==> src/rtl/pipe_pkg.sv <==
// Shared types and constants for the front-end pipeline stall/flush controller.
package pipe_pkg;

   localparam int unsigned CTRL_W_DEF = 10;
   localparam int unsigned CNT_W_DEF  = 16;
   localparam logic [31:0] NOP_INST   = 32'h0000_0000;

   typedef enum logic [1:0] {
      ST_RUN   = 2'b00,
      ST_STALL = 2'b01,
      ST_FLUSH = 2'b10
   } stall_state_e;

   typedef struct packed {
      logic [31:0] inst;
      logic [31:0] pc4;
      logic        valid;
   } ifid_t;

   // Sequential fetch address; wraps naturally at 32 bits.
   function automatic logic [31:0] pc_plus4(input logic [31:0] pc);
      return pc + 32'd4;
   endfunction

endpackage

==> src/rtl/pipe_stall_ctrl_sat_counter.sv <==
// Saturating up-counter with synchronous clear; holds at MAX instead of wrapping.
module sat_counter #(
   parameter int unsigned   W   = 16,
   parameter logic [W-1:0]  MAX = {W{1'b1}}
) (
   input  logic         clk,
   input  logic         rst,
   input  logic         inc,
   input  logic         clear,
   output logic [W-1:0] cnt
);

   logic [W-1:0] cnt_d;
   logic [W-1:0] cnt_q;

   always_comb begin
      cnt_d = cnt_q;
      if (clear) begin
         cnt_d = '0;
      end else if (inc && (cnt_q != MAX)) begin
         cnt_d = cnt_q + W'(1);
      end
   end

   always_ff @(posedge clk) begin
      if (rst) begin
         cnt_q <= '0;
      end else begin
         cnt_q <= cnt_d;
      end
   end

   assign cnt = cnt_q;

endmodule

==> src/rtl/pipe_stall_ctrl.sv <==
// Front-end pipeline responder: owns PC, IF/ID and ID/EX control registers,
// applies hazard-unit stall/bubble controls and ID-stage redirects, and counts events.
module pipe_stall_ctrl
   import pipe_pkg::*;
#(
   parameter logic [31:0] RESET_PC  = 32'h0000_0000,
   parameter int unsigned CTRL_W    = CTRL_W_DEF,
   parameter int unsigned CNT_W     = CNT_W_DEF,
   parameter int unsigned MAX_STALL = 8
) (
   input  logic              clk,
   input  logic              rst,
   input  logic              pc_write,
   input  logic              ifid_write,
   input  logic              hazard_sel,
   input  logic              branch_taken,
   input  logic [31:0]       branch_target,
   input  logic              jump,
   input  logic [31:0]       jump_target,
   input  logic [31:0]       inst_mem_data,
   input  logic [CTRL_W-1:0] ctrl_in,
   output logic [31:0]       pc,
   output logic [31:0]       ifid_inst,
   output logic [31:0]       ifid_pc4,
   output logic              ifid_valid,
   output logic [CTRL_W-1:0] idex_ctrl,
   output logic [1:0]        stall_state,
   output logic [CNT_W-1:0]  stall_cnt,
   output logic [CNT_W-1:0]  bubble_cnt,
   output logic [CNT_W-1:0]  flush_cnt,
   output logic              stall_stuck
);

   localparam int unsigned STUCK_W = $clog2(MAX_STALL + 2);

   logic [31:0]       pc_d, pc_q;
   ifid_t             ifid_d, ifid_q;
   logic [CTRL_W-1:0] idex_d, idex_q;
   stall_state_e      state_d, state_q;
   logic              stuck_d, stuck_q;

   logic               redirect_c;
   logic [31:0]        target_c;
   logic               bubble_c;
   logic [STUCK_W-1:0] consec_cnt;

   // A redirect only counts when the PC may move; jump wins over branch.
   assign redirect_c = pc_write && (jump || branch_taken);
   assign target_c   = jump ? jump_target : branch_target;
   assign bubble_c   = !hazard_sel || !ifid_q.valid;

   always_comb begin
      pc_d = pc_q;
      if (pc_write) begin
         pc_d = redirect_c ? target_c : pc_plus4(pc_q);
      end
   end

   // Flush has priority over the IF/ID hold request.
   always_comb begin
      ifid_d = ifid_q;
      if (redirect_c) begin
         ifid_d.inst  = NOP_INST;
         ifid_d.pc4   = 32'h0000_0000;
         ifid_d.valid = 1'b0;
      end else if (ifid_write) begin
         ifid_d.inst  = inst_mem_data;
         ifid_d.pc4   = pc_plus4(pc_q);
         ifid_d.valid = 1'b1;
      end
   end

   always_comb begin
      idex_d = bubble_c ? '0 : ctrl_in;
   end

   always_comb begin
      state_d = ST_RUN;
      case (state_q)
         ST_RUN, ST_FLUSH: begin
            if (!pc_write)       state_d = ST_STALL;
            else if (redirect_c) state_d = ST_FLUSH;
            else                 state_d = ST_RUN;
         end
         ST_STALL: begin
            if (redirect_c)      state_d = ST_FLUSH;
            else if (pc_write)   state_d = ST_RUN;
            else                 state_d = ST_STALL;
         end
         default:                state_d = ST_RUN;
      endcase
   end

   // Stuck flag mirrors the consecutive-stall counter after this edge exceeding MAX_STALL.
   always_comb begin
      stuck_d = !pc_write && (consec_cnt >= STUCK_W'(MAX_STALL));
   end

   always_ff @(posedge clk) begin
      if (rst) begin
         pc_q    <= RESET_PC;
         ifid_q  <= '0;
         idex_q  <= '0;
         state_q <= ST_RUN;
         stuck_q <= 1'b0;
      end else begin
         pc_q    <= pc_d;
         ifid_q  <= ifid_d;
         idex_q  <= idex_d;
         state_q <= state_d;
         stuck_q <= stuck_d;
      end
   end

   sat_counter #(.W(CNT_W)) u_stall_cnt (
      .clk   (clk),
      .rst   (rst),
      .inc   (!pc_write),
      .clear (1'b0),
      .cnt   (stall_cnt)
   );

   sat_counter #(.W(CNT_W)) u_bubble_cnt (
      .clk   (clk),
      .rst   (rst),
      .inc   (!hazard_sel),
      .clear (1'b0),
      .cnt   (bubble_cnt)
   );

   sat_counter #(.W(CNT_W)) u_flush_cnt (
      .clk   (clk),
      .rst   (rst),
      .inc   (redirect_c),
      .clear (1'b0),
      .cnt   (flush_cnt)
   );

   sat_counter #(
      .W   (STUCK_W),
      .MAX (STUCK_W'(MAX_STALL + 1))
   ) u_consec_cnt (
      .clk   (clk),
      .rst   (rst),
      .inc   (!pc_write),
      .clear (pc_write),
      .cnt   (consec_cnt)
   );

   assign pc          = pc_q;
   assign ifid_inst   = ifid_q.inst;
   assign ifid_pc4    = ifid_q.pc4;
   assign ifid_valid  = ifid_q.valid;
   assign idex_ctrl   = idex_q;
   assign stall_state = state_q;
   assign stall_stuck = stuck_q;

endmodule

==> config.mk <==
export PLATFORM = ihp-sg13g2
export DESIGN_NAME = pipe_stall_ctrl
export DESIGN_NICKNAME = d
export VERILOG_FILES = /design/src/rtl/pipe_pkg.sv /design/src/rtl/pipe_stall_ctrl_sat_counter.sv /design/src/rtl/pipe_stall_ctrl.sv
export SDC_FILE = /design/constraint.sdc
export NUM_CORES = 1
export LEC_CHECK = 0
export BUFFER_PORTS_ARGS = -buffer_cell sg13g2_buf_2
export CAP_MARGIN = 10
export CORE_MARGIN = 20
export CORE_UTILIZATION = 35
export DETAILED_ROUTE_END_ITERATION = 12
export PLACE_DENSITY = 0.59
export SYNTH_ARGS = -nofsm -noshare
export SYNTH_HDL_FRONTEND = slang
export SYNTH_HIERARCHICAL = 1
export SYNTH_SLANG_ARGS = --single-unit
==> constraint.sdc <==
create_clock -name clk -period 1.8 [get_ports clk]
set_input_delay 0.18 -clock clk [delete_from_list [all_inputs] [get_ports clk]]
set_output_delay 0.18 -clock clk [all_outputs]
set_load 0.01 [all_outputs]
==> ihp-sg13g2_excerpts/config.mk <==
# Excerpt of ihp-sg13g2/config.mk
# A value set with ?= is a default, which the design's own settings replace.
export DONT_USE_CELLS += \
sg13g2_lgcp_1 \
sg13g2_sighold \
sg13g2_slgcp_1 \
sg13g2_dfrbp_2
export IO_PLACER_V ?= Metal2
export IO_PLACER_H ?= Metal3
export MIN_ROUTING_LAYER    ?= Metal2
export MAX_ROUTING_LAYER    ?= Metal5
==> ihp-sg13g2_excerpts/tech.lef <==
# Excerpt of ihp-sg13g2/lef/sg13g2_tech.lef
LAYER Metal1
  TYPE ROUTING ;
  DIRECTION HORIZONTAL ;
  PITCH 0.42 ;
  WIDTH 0.16 ;
END Metal1
LAYER Metal2
  TYPE ROUTING ;
  DIRECTION VERTICAL ;
  PITCH 0.48 ;
  WIDTH 0.20 ;
END Metal2
LAYER Metal3
  TYPE ROUTING ;
  DIRECTION HORIZONTAL ;
  PITCH 0.42 ;
  WIDTH 0.20 ;
END Metal3
LAYER Metal4
  TYPE ROUTING ;
  DIRECTION VERTICAL ;
  PITCH 0.48 ;
  WIDTH 0.20 ;
END Metal4
LAYER Metal5
  TYPE ROUTING ;
  DIRECTION HORIZONTAL ;
  PITCH 0.42 ;
  WIDTH 0.20 ;
END Metal5
# Excerpt of ihp-sg13g2/lef/sg13g2_stdcell.lef
SITE CoreSite
  CLASS CORE ;
  SIZE 0.48 BY 3.78 ;
END CoreSite
==> ihp-sg13g2_excerpts/setRC.tcl <==
# Excerpt of ihp-sg13g2/setRC.tcl
# Resistance in kohm and capacitance in pF, per um of wire. Final timing uses extracted values instead.
set_layer_rc -layer Metal2 -resistance 2.53519E-03 -capacitance 1.69121E-04
set_layer_rc -layer Metal3 -resistance 1.54329E-03 -capacitance 1.82832E-04
set_layer_rc -layer Metal4 -resistance 6.31424E-04 -capacitance 1.66454E-04
set_layer_rc -layer Metal5 -resistance 6.84051E-04 -capacitance 8.57431E-05
set_wire_rc -signal -resistance 2.07259E-03 -capacitance 1.73072E-04
set_wire_rc -clock -resistance 2.48603E-03 -capacitance 1.44812E-04
==> ihp-sg13g2_excerpts/cells.lib <==
/* Excerpt of the cell library that the flow read, with its values unchanged. It holds, for a
   selection of cell families, the type with the most total area after synthesis. Some cells of the
   worst setup path after synthesis are included. Some of that path's arcs have their delay table,
   in full. The other tables are samples, cut to their first index points. Everything else is left
   out. */
/* ihp-sg13g2/lib/sg13g2_stdcell_typ_1p20V_25C.lib */
library (sg13g2_stdcell_typ_1p20V_25C) {
  delay_model : table_lookup;
  capacitive_load_unit (1,pf);
  leakage_power_unit : "1pW";
  time_unit : "1ns";
  voltage_unit : "1V";
  input_threshold_pct_fall : 50;
  input_threshold_pct_rise : 50;
  nom_temperature : 25;
  nom_voltage : 1.2;
  output_threshold_pct_fall : 50;
  output_threshold_pct_rise : 50;
  slew_lower_threshold_pct_fall : 20;
  slew_lower_threshold_pct_rise : 20;
  slew_upper_threshold_pct_fall : 80;
  slew_upper_threshold_pct_rise : 80;
  operating_conditions (sg13g2_stdcell_typ_1p20V_25C) {
    process : 1;
    temperature : 25;
    voltage : 1.2;
  }
  power_lut_template (POWER_7x7ds1) {
    variable_1 : input_transition_time;
    variable_2 : total_output_net_capacitance;
  }
  lu_table_template (TIMING_DELAY_7x7ds1) {
    variable_1 : input_net_transition;
    variable_2 : total_output_net_capacitance;
  }
  power_lut_template (passive_POWER_7x1ds1) {
    variable_1 : input_transition_time;
  }
  cell (sg13g2_a21oi_1) {
    area : 9.072;
    cell_leakage_power : 114.477;
    pin (Y) {
      direction : "output";
      function : "!((A1*A2)+B1)";
      max_capacitance : 0.3;
      timing () {
        related_pin : "A2";
        timing_sense : negative_unate;
        timing_type : combinational;
        cell_rise (TIMING_DELAY_7x7ds1) {
          index_1 ("0.0186, 0.0966, 0.174, 0.3294, 0.6408, 1.263, 2.5074");
          index_2 ("0.001, 0.0234, 0.039, 0.0648, 0.108, 0.18, 0.3");
          values ( \
            "0.0549455, 0.186451, 0.276798, 0.42621, 0.675843, 1.09195, 1.7847", \
            "0.0831245, 0.219637, 0.310125, 0.459486, 0.709508, 1.12567, 1.81979", \
            "0.100136, 0.247476, 0.338835, 0.488364, 0.738427, 1.15533, 1.84734", \
            "0.12236, 0.296557, 0.393826, 0.546295, 0.796906, 1.21322, 1.90683", \
            "0.149599, 0.375366, 0.487611, 0.654506, 0.914106, 1.33362, 2.02739", \
            "0.180584, 0.486707, 0.627909, 0.826543, 1.11728, 1.56075, 2.26428", \
            "0.221985, 0.635455, 0.826465, 1.08257, 1.43728, 1.94731, 2.70578" \
          );
        }
      }
      internal_power () {
        related_pin : "B1";
        rise_power (POWER_7x7ds1) {
          index_1 ("0.0186, 0.0966");
          index_2 ("0.001, 0.0234, 0.039");
          values ( \
            "0.00220478, 0.00264468, 0.0026041", \
            "0.00214634, 0.00240001, 0.00244723" \
          );
        }
      }
    }
    pin (A1) {
      direction : "input";
      capacitance : 0.00301392;
    }
    pin (A2) {
      direction : "input";
      capacitance : 0.00304949;
    }
    pin (B1) {
      direction : "input";
      capacitance : 0.00287829;
    }
  }
  cell (sg13g2_dfrbpq_1) {
    area : 48.9888;
    cell_leakage_power : 510.516;
    pin (Q) {
      direction : "output";
      function : "IQ";
      max_capacitance : 0.3;
    }
    pin (CLK) {
      direction : "input";
      capacitance : 0.00276968;
      internal_power () {
        rise_power (passive_POWER_7x1ds1) {
          index_1 ("0.0186, 0.0966");
          values ( \
            "0.0110468, 0.0106605" \
          );
        }
      }
    }
    pin (D) {
      direction : "input";
      capacitance : 0.00141962;
    }
    pin (RESET_B) {
      direction : "input";
      capacitance : 0.00508666;
    }
    ff (IQ,IQN) {
      clear : "RESET_B'";
      clocked_on : "CLK";
      next_state : "D";
    }
  }
  cell (sg13g2_nand3_1) {
    area : 9.072;
    pin (Y) {
      direction : "output";
      function : "!(A*B*C)";
      max_capacitance : 0.3;
      timing () {
        related_pin : "C";
        timing_sense : negative_unate;
        timing_type : combinational;
        cell_fall (TIMING_DELAY_7x7ds1) {
          index_1 ("0.0186, 0.0966, 0.174, 0.3294, 0.6408, 1.263, 2.5074");
          index_2 ("0.001, 0.0234, 0.039, 0.0648, 0.108, 0.18, 0.3");
          values ( \
            "0.0571511, 0.192513, 0.285443, 0.439264, 0.696317, 1.12471, 1.839", \
            "0.0828929, 0.223763, 0.317191, 0.471129, 0.728545, 1.15743, 1.87152", \
            "0.099889, 0.250183, 0.344842, 0.499122, 0.756678, 1.18554, 1.8998", \
            "0.123249, 0.295429, 0.395541, 0.55316, 0.811579, 1.24064, 1.95658", \
            "0.153729, 0.37037, 0.482429, 0.65214, 0.919915, 1.35218, 2.06685", \
            "0.191117, 0.4857, 0.621321, 0.817591, 1.11162, 1.56554, 2.29138", \
            "0.248953, 0.650458, 0.832689, 1.07665, 1.42319, 1.93123, 2.70611" \
          );
        }
      }
    }
    pin (A) {
      direction : "input";
      capacitance : 0.00287977;
    }
    pin (B) {
      direction : "input";
      capacitance : 0.00300949;
    }
    pin (C) {
      direction : "input";
      capacitance : 0.00297917;
    }
  }
  cell (sg13g2_nand4_1) {
    area : 10.8864;
    cell_leakage_power : 91.5718;
    pin (Y) {
      direction : "output";
      function : "!(A*B*C*D)";
      max_capacitance : 0.3;
    }
    pin (A) {
      direction : "input";
      capacitance : 0.00287103;
    }
    pin (B) {
      direction : "input";
      capacitance : 0.00301034;
    }
    pin (C) {
      direction : "input";
      capacitance : 0.00302907;
    }
    pin (D) {
      direction : "input";
      capacitance : 0.00299934;
    }
  }
  cell (sg13g2_nor2_1) {
    area : 7.2576;
    cell_leakage_power : 82.9235;
    pin (Y) {
      direction : "output";
      function : "!(A+B)";
      max_capacitance : 0.3;
    }
    pin (A) {
      direction : "input";
      capacitance : 0.00304068;
    }
    pin (B) {
      direction : "input";
      capacitance : 0.00291906;
    }
  }
  cell (sg13g2_o21ai_1) {
    area : 9.072;
    cell_leakage_power : 126.64;
    pin (Y) {
      direction : "output";
      function : "!((A1+A2)*B1)";
      max_capacitance : 0.3;
    }
    pin (A1) {
      direction : "input";
      capacitance : 0.00337155;
    }
    pin (A2) {
      direction : "input";
      capacitance : 0.0033406;
    }
    pin (B1) {
      direction : "input";
      capacitance : 0.00320963;
    }
  }
}
Word-level counts from Yosys, hierarchy flattened
Index checks and enable logic that the tools add are counted.
Cells by class
  reduce and logical (&&, ||, !) cells: 16
  magnitude comparators: 1
  equal/unequal tests: 6
  add/subtract/negate cells: 5
  mux-type cells: 7
Operator list (number)
  32-bit two-way mux: 2
  16-bit by 1-bit adder with 16-bit output, second input constant: 3
  16-bit inequality test, second input constant: 3
  32-bit by 3-bit adder with 32-bit output, second input constant: 1
  2-bit OR reduction: 4
  1-bit logical AND: 6
  2-bit two-way mux: 3
  4-bit by 1-bit adder with 4-bit output, second input constant: 1
  4-bit >= comparator, second input constant: 1
  4-bit inequality test, second input constant: 1
  2-bit one-hot mux with 2 select lines: 1
  1-bit zero test: 3
  2-bit by 1-bit == test with 1-bit output, second input constant: 1
  2-bit == test, second input constant: 1
  2-bit zero test: 1
  1-bit logical OR: 2
  1-bit two-way mux: 1
Storage, ports and cells
  input bits: 113
  bits in registers: 162
  logic and storage cells: 46

Logic depth before layout (Yosys ltp)
  depth after elaboration: 5
  gate-level depth with buffers: 9
  depth with buffers taken out: 7

By module
The synthesis kept the hierarchy.
Modules (own cells, without submodules)
  pipe_stall_ctrl: times used 1, cells each 680, area an instance 10931.0 sq um
  sat_counter at u_bubble_cnt ...: times used 3, cells each 93, area an instance 1533.2 sq um
  sat_counter at u_consec_cnt: times used 1, cells each 21, area an instance 352.0 sq um

Least setup slack after synthesis
Ideal clock, no wire load.
  path type: input-to-reg
  start: input jump
  end: register u_flush_cnt.cnt_q[12], in the netlist u_flush_cnt/cnt[12]
  library setup time: 126 ps
  arrival: 1355 ps
  path slack: 319 ps
  stages on the path: 9
  cells stage by stage: buf_1 -> or2_1 -> buf_1 -> nand2_2 -> inv_1 -> nand3_1 -> or4_1 -> or3_1 -> a21oi_1
Between the ends
  cells in the longest elaborated chain, start to end: 3
Ends and longest elaborated chain
  start: declaration: line pipe_stall_ctrl.sv:18  | input logic jump,
  1-bit logical OR: line pipe_stall_ctrl.sv:48  | assign redirect_c = pc_write && (jump || branch_taken);
  1-bit logical AND: line pipe_stall_ctrl.sv:48
  via redirect_c: line pipe_stall_ctrl.sv:42  | logic redirect_c;
  1-bit logical AND: line pipe_stall_ctrl_sat_counter.sv:20  | end else if (inc && (cnt_q != MAX)) begin
  end signal: assignment: line pipe_stall_ctrl_sat_counter.sv:29  | cnt_q <= cnt_d;
  end: declaration: line pipe_stall_ctrl_sat_counter.sv:14  | logic [W-1:0] cnt_q;
The timed path passes the listed nets, and every way through them passes these cells.
A chain may end at the register's enable or synchronous reset.

Worst setup path after layout
  start: register pc_q[3], in the netlist pc[3]
  end: register ifid_q (netlist bit ifid_pc4[24])
Between the ends
  cells in the longest elaborated chain, start to end: 1
Ends and longest elaborated chain
  start: declaration: line pipe_stall_ctrl.sv:36  | logic [31:0] pc_d, pc_q;
  start signal: assignment: line pipe_stall_ctrl.sv:107  | pc_q <= pc_d;
  32-bit by 3-bit adder with 32-bit output: line pipe_pkg.sv:22  | return pc + 32'd4;
  end signal: assignment: line pipe_stall_ctrl.sv:108  | ifid_q <= ifid_d;
  end: declaration: line pipe_stall_ctrl.sv:37  | ifid_t ifid_d, ifid_q;
Every way passes these cells.

Cells and area after synthesis, for the excerpt's cell types
Cells by type
  dfrbpq_1: number 162, area of all instances 7936.2 sq um
  a21oi_1: number 109, area of all instances 988.8 sq um
  o21ai_1: number 89, area of all instances 807.4 sq um
  nor2_1: number 106, area of all instances 769.3 sq um
  nand4_1: number 34, area of all instances 370.1 sq um
  nand3_1: number 29, area of all instances 263.1 sq um
  other types (32): number 451, area of all instances 4747.5 sq um
  total: number 980, area of all instances 15882.5 sq um

Slew, load and delay along the worst setup path after synthesis
Ideal clock, no wire load.
Launch
  path type: input-to-reg
  arrival at the input port: 0.1800 ns
Arc by arc
  buf_1: pins A to X, edges rise to rise, input transition 0.0000 ns, load 0.0189 pF, cell delay 0.0942 ns, output arrival 0.2742 ns
  or2_1: pins A to X, edges rise to rise, input transition 0.0857 ns, load 0.0023 pF, cell delay 0.0922 ns, output arrival 0.3664 ns
  buf_1: pins A to X, edges rise to rise, input transition 0.0228 ns, load 0.0138 pF, cell delay 0.0890 ns, output arrival 0.4554 ns
  nand2_2: pins B to Y, edges rise to fall, input transition 0.0656 ns, load 0.0210 pF, cell delay 0.0949 ns, output arrival 0.5503 ns
  inv_1: pins A to Y, edges fall to rise, input transition 0.0765 ns, load 0.0364 pF, cell delay 0.1534 ns, output arrival 0.7037 ns
  nand3_1: pins C to Y, edges rise to fall, input transition 0.1568 ns, load 0.0144 pF, cell delay 0.1848 ns, output arrival 0.8885 ns
  or4_1: pins B to X, edges fall to fall, input transition 0.1514 ns, load 0.0087 pF, cell delay 0.2520 ns, output arrival 1.1405 ns
  or3_1: pins B to X, edges fall to fall, input transition 0.0634 ns, load 0.0030 pF, cell delay 0.1510 ns, output arrival 1.2915 ns
  a21oi_1: pins A2 to Y, edges fall to rise, input transition 0.0346 ns, load 0.0014 pF, cell delay 0.0631 ns, output arrival 1.3546 ns
End of the path
  arrival: 1.3546 ns
  required time: 1.6737 ns
  path slack: 0.3191 ns

==> summary.md <==
| Metric | Value |
|---|---|
| Status | `finished with violations` |
| Failing checks | `fanout limit` |
| Initial core utilization | `0.359` |
| First-pass GRT wire length | `63200 um` |
| Tap cells | `0` |
| DRC | `0` |
| # rows | `55` |
| Die area | `64000 sq um` |
| Drt first pass iters | `5` |
| Least-Margin Pin Slew | `0.371 ns` |
| Share of Yosys cell area claimed by the top area cell type | `0.500` |
| Max_slew headroom | `0.852` |
| WS Path Type | `reg2reg` |
| TritonCTS buffer count | `49` |
| Gr ovfl total | `0` |
| Die Wd | `253 um` |
| Fillers | `2639` |
| Max-cap violations | `0` |
| Routed len/inst | `28.4 um` |
| Tmin final | `1.55 ns` |
| Clock power share | `0.403` |
| Layout net count | `1626` |
| Pre-CTS setup slack | `0.280 ns` |
| Final hold vios | `0` |
| CTS Buffer Depth | `3` |
| Gp weighted congestion | `0.627` |
| Critical Path Fanout Max | `8` |
| Most frequent cells in the layout | `buf_2 (279), dfrbpq_1 (162), tiehi (162)` |
| H-Tree Depth | `5` |
| Area grow syn2layout | `36.1%` |
| I/O pin total | `271` |
| P_sw | `1690 uW` |
| Type of element launching the critical path | `flip-flop` |
| Clock root buffer master | `buf_8` |
| Register area share after synthesis | `0.500` |
| Final ANT Viol Nets | `0` |
| WP data required | `2.04 ns` |
| CTS tree | `built` |
| Switching Share | `0.175` |
| Number of synthesized register bits | `162` |
| Main area contributors after synthesis | `dfrbpq_1 (50%), a21oi_1 (6.2%), o21ai_1 (5.1%)` |
| RSZ-0062 raised after global routing | `false` |
| Max-fanout violation count | `1` |
| Combinational Power Share | `0.070` |
| PnR worst setup slack | `0.251 ns` |
| Vias in the first global route | `8469` |
| Clock Sinks | `162` |
| Die H | `253 um` |
| Seq pwr share | `0.527` |
| Hold Path Class | `in2reg` |
| Count of different cell masters after synthesis | `38` |
| P_int | `7960 uW` |
| Design Area, Final | `21600 sq um` |
| Critical Path AT | `1.79 ns` |
| Cell taking the most area after synthesis | `dfrbpq_1` |
| Initial antenna violation count | `0` |
| WL final | `42900 um` |
| Placed wire-length estimate | `33500 um` |
| Crit share post-route | `0.861` |
| Clk_skew | `0.00694 ns` |
| Warnings, synthesis | `7` |
| Via count | `8367` |
| Static Leak | `1.53 uW` |
| ANT cells | `0` |
| CTS resizes | `0` |
| Setup TNS | `0 ns` |
| Synth Cell Area | `15900 sq um` |
| Initial DRC count | `393` |
| IO Port Bufs | `270` |
| Hold WS | `0.0370 ns` |
| Core ar. | `44200 sq um` |
| Power Total | `9650 uW` |
| Most common cell after layout, fill and taps aside | `buf_2` |
| Setup crit end kind | `flip-flop` |
| Maximum vdd ir drop | `0.00724 V` |
| Worst-Skew Late Latency | `0.37 ns` |
| GR Util All Layers | `0.0870` |
| Max Clk Rate | `0.645 GHz` |
| Post-Synthesis Cells | `980` |
| Share of cells above drive strength 1 | `0.231` |
| Vias per cell | `5.53` |
| Fin. max-slew vios | `0` |
| Worst-path clk slew | `0.03 ns` |
| Power density over cell area | `446 nW/um^2` |
| Placement Cell Area | `19400 sq um` |
| Final setup vio count | `0` |
| Area of the multi-input gates | `6990 sq um` |
| Largest net degree at the start of global routing | `17` |
| Mapped Avg Cell Area | `16.2 sq um` |
| Seq. cell area | `7940 sq um` |
## final timing paths
| path | cells past startpoint | from | slack (ns) | to |
|---|---|---|---|---|
| worst max register to register | 6 | pc[3] | 0.25 | ifid_pc4[24] |
| worst min register to register | 1 | u_consec_cnt/cnt[3] | 0.30 | stall_stuck |
| worst min-delay path | 2 | ifid_write | 0.04 | ifid_pc4[11] |
| worst max-delay path | 6 | pc[3] | 0.25 | ifid_pc4[24] |
## logic make-up after synthesis
kind of cell	Yosys count	share of synthesized area
and+or+nand+nor	406	0.240
AOI/OAI and AO/OA	256	0.160
DFF	162	0.500
buffers and inverters	109	0.0575
xor gates and xnor gates	28	0.0256
muxes	13	0.0149
other	6	0.00274
## stage by stage
step                utilization  instances
floorplan                     -       1142
global placement          0.439       1420
detailed placement        0.439       1420
CTS                       0.489       1513
global route              0.489       1513
finish                    0.489       1513
## power groups by stage
stage | Combinational, uW | Sequential, uW | Clock, uW
after CTS | 674 | 5090 | 3940
after global routing | 747 | 5100 | 4110
after floorplan | 330 | 5120 | 0
final | 674 | 5090 | 3890
after global placement | 612 | 5120 | 0
after detailed placement | 614 | 5130 | 0
## routing by layer
layer / global-route usage / vias to the layer above / wire (um)
Metal5: 0 / - / 6
Metal4: 0 / 2 / 730
Metal3: 0.151 / 123 / 20700
Metal2: 0.202 / 3778 / 21500
Metal1: - / 4464 / -
## critical path, cell delays in order, from the launching register on
cell and delay, ns:
dfrbpq_1 0.26, nand3_1 0.16, nor4_2 0.35, buf_4 0.22
nand4_1 0.17, xnor2_1 0.18, a21oi_2 0.09
## flip-flops by register name (all words and copies together), names as in the netlist
name              cells
ifid_inst            32
ifid_pc4             32
pc                   32
u_bubble_cnt/cnt     16
u_flush_cnt/cnt      16
u_stall_cnt/cnt      16
idex_ctrl            10
u_consec_cnt/cnt      4
stall_state           2
ifid_valid            1
stall_stuck           1
## cells in the mapped netlist, drive strengths merged
master  number
and3        13
nor2b       53
nand2b      16
and4         6
nand3b      10
nand4       34
a22oi       21
nand3       29
or3         12
dfrbpq     162
o21ai       89
tiehi        5
or4          7
a21oi      112
nand2       42
nor2       108
nor4        11
xor2        12
nor3        31
inv         40
tielo        1
xnor2       16
a21o        14
mux2        13
and2        25
a221oi      20
buf         69
or2          9
## cell type report
type                       instances  area share
clock buffer                      49      0.0696
clock inverter                     2    0.000504
inverter                          40      0.0101
multi-input combinational        703       0.323
sequential                       162       0.367
tie                              168      0.0564
timing repair buffer             389       0.173
## timing repair
action / CTS / global route
hold endpoints to repair: 42 / 0
setup buffers: 0 / 0
hold buffers: 42 / 0
Note: power is estimated with default switching activity, not from simulation.
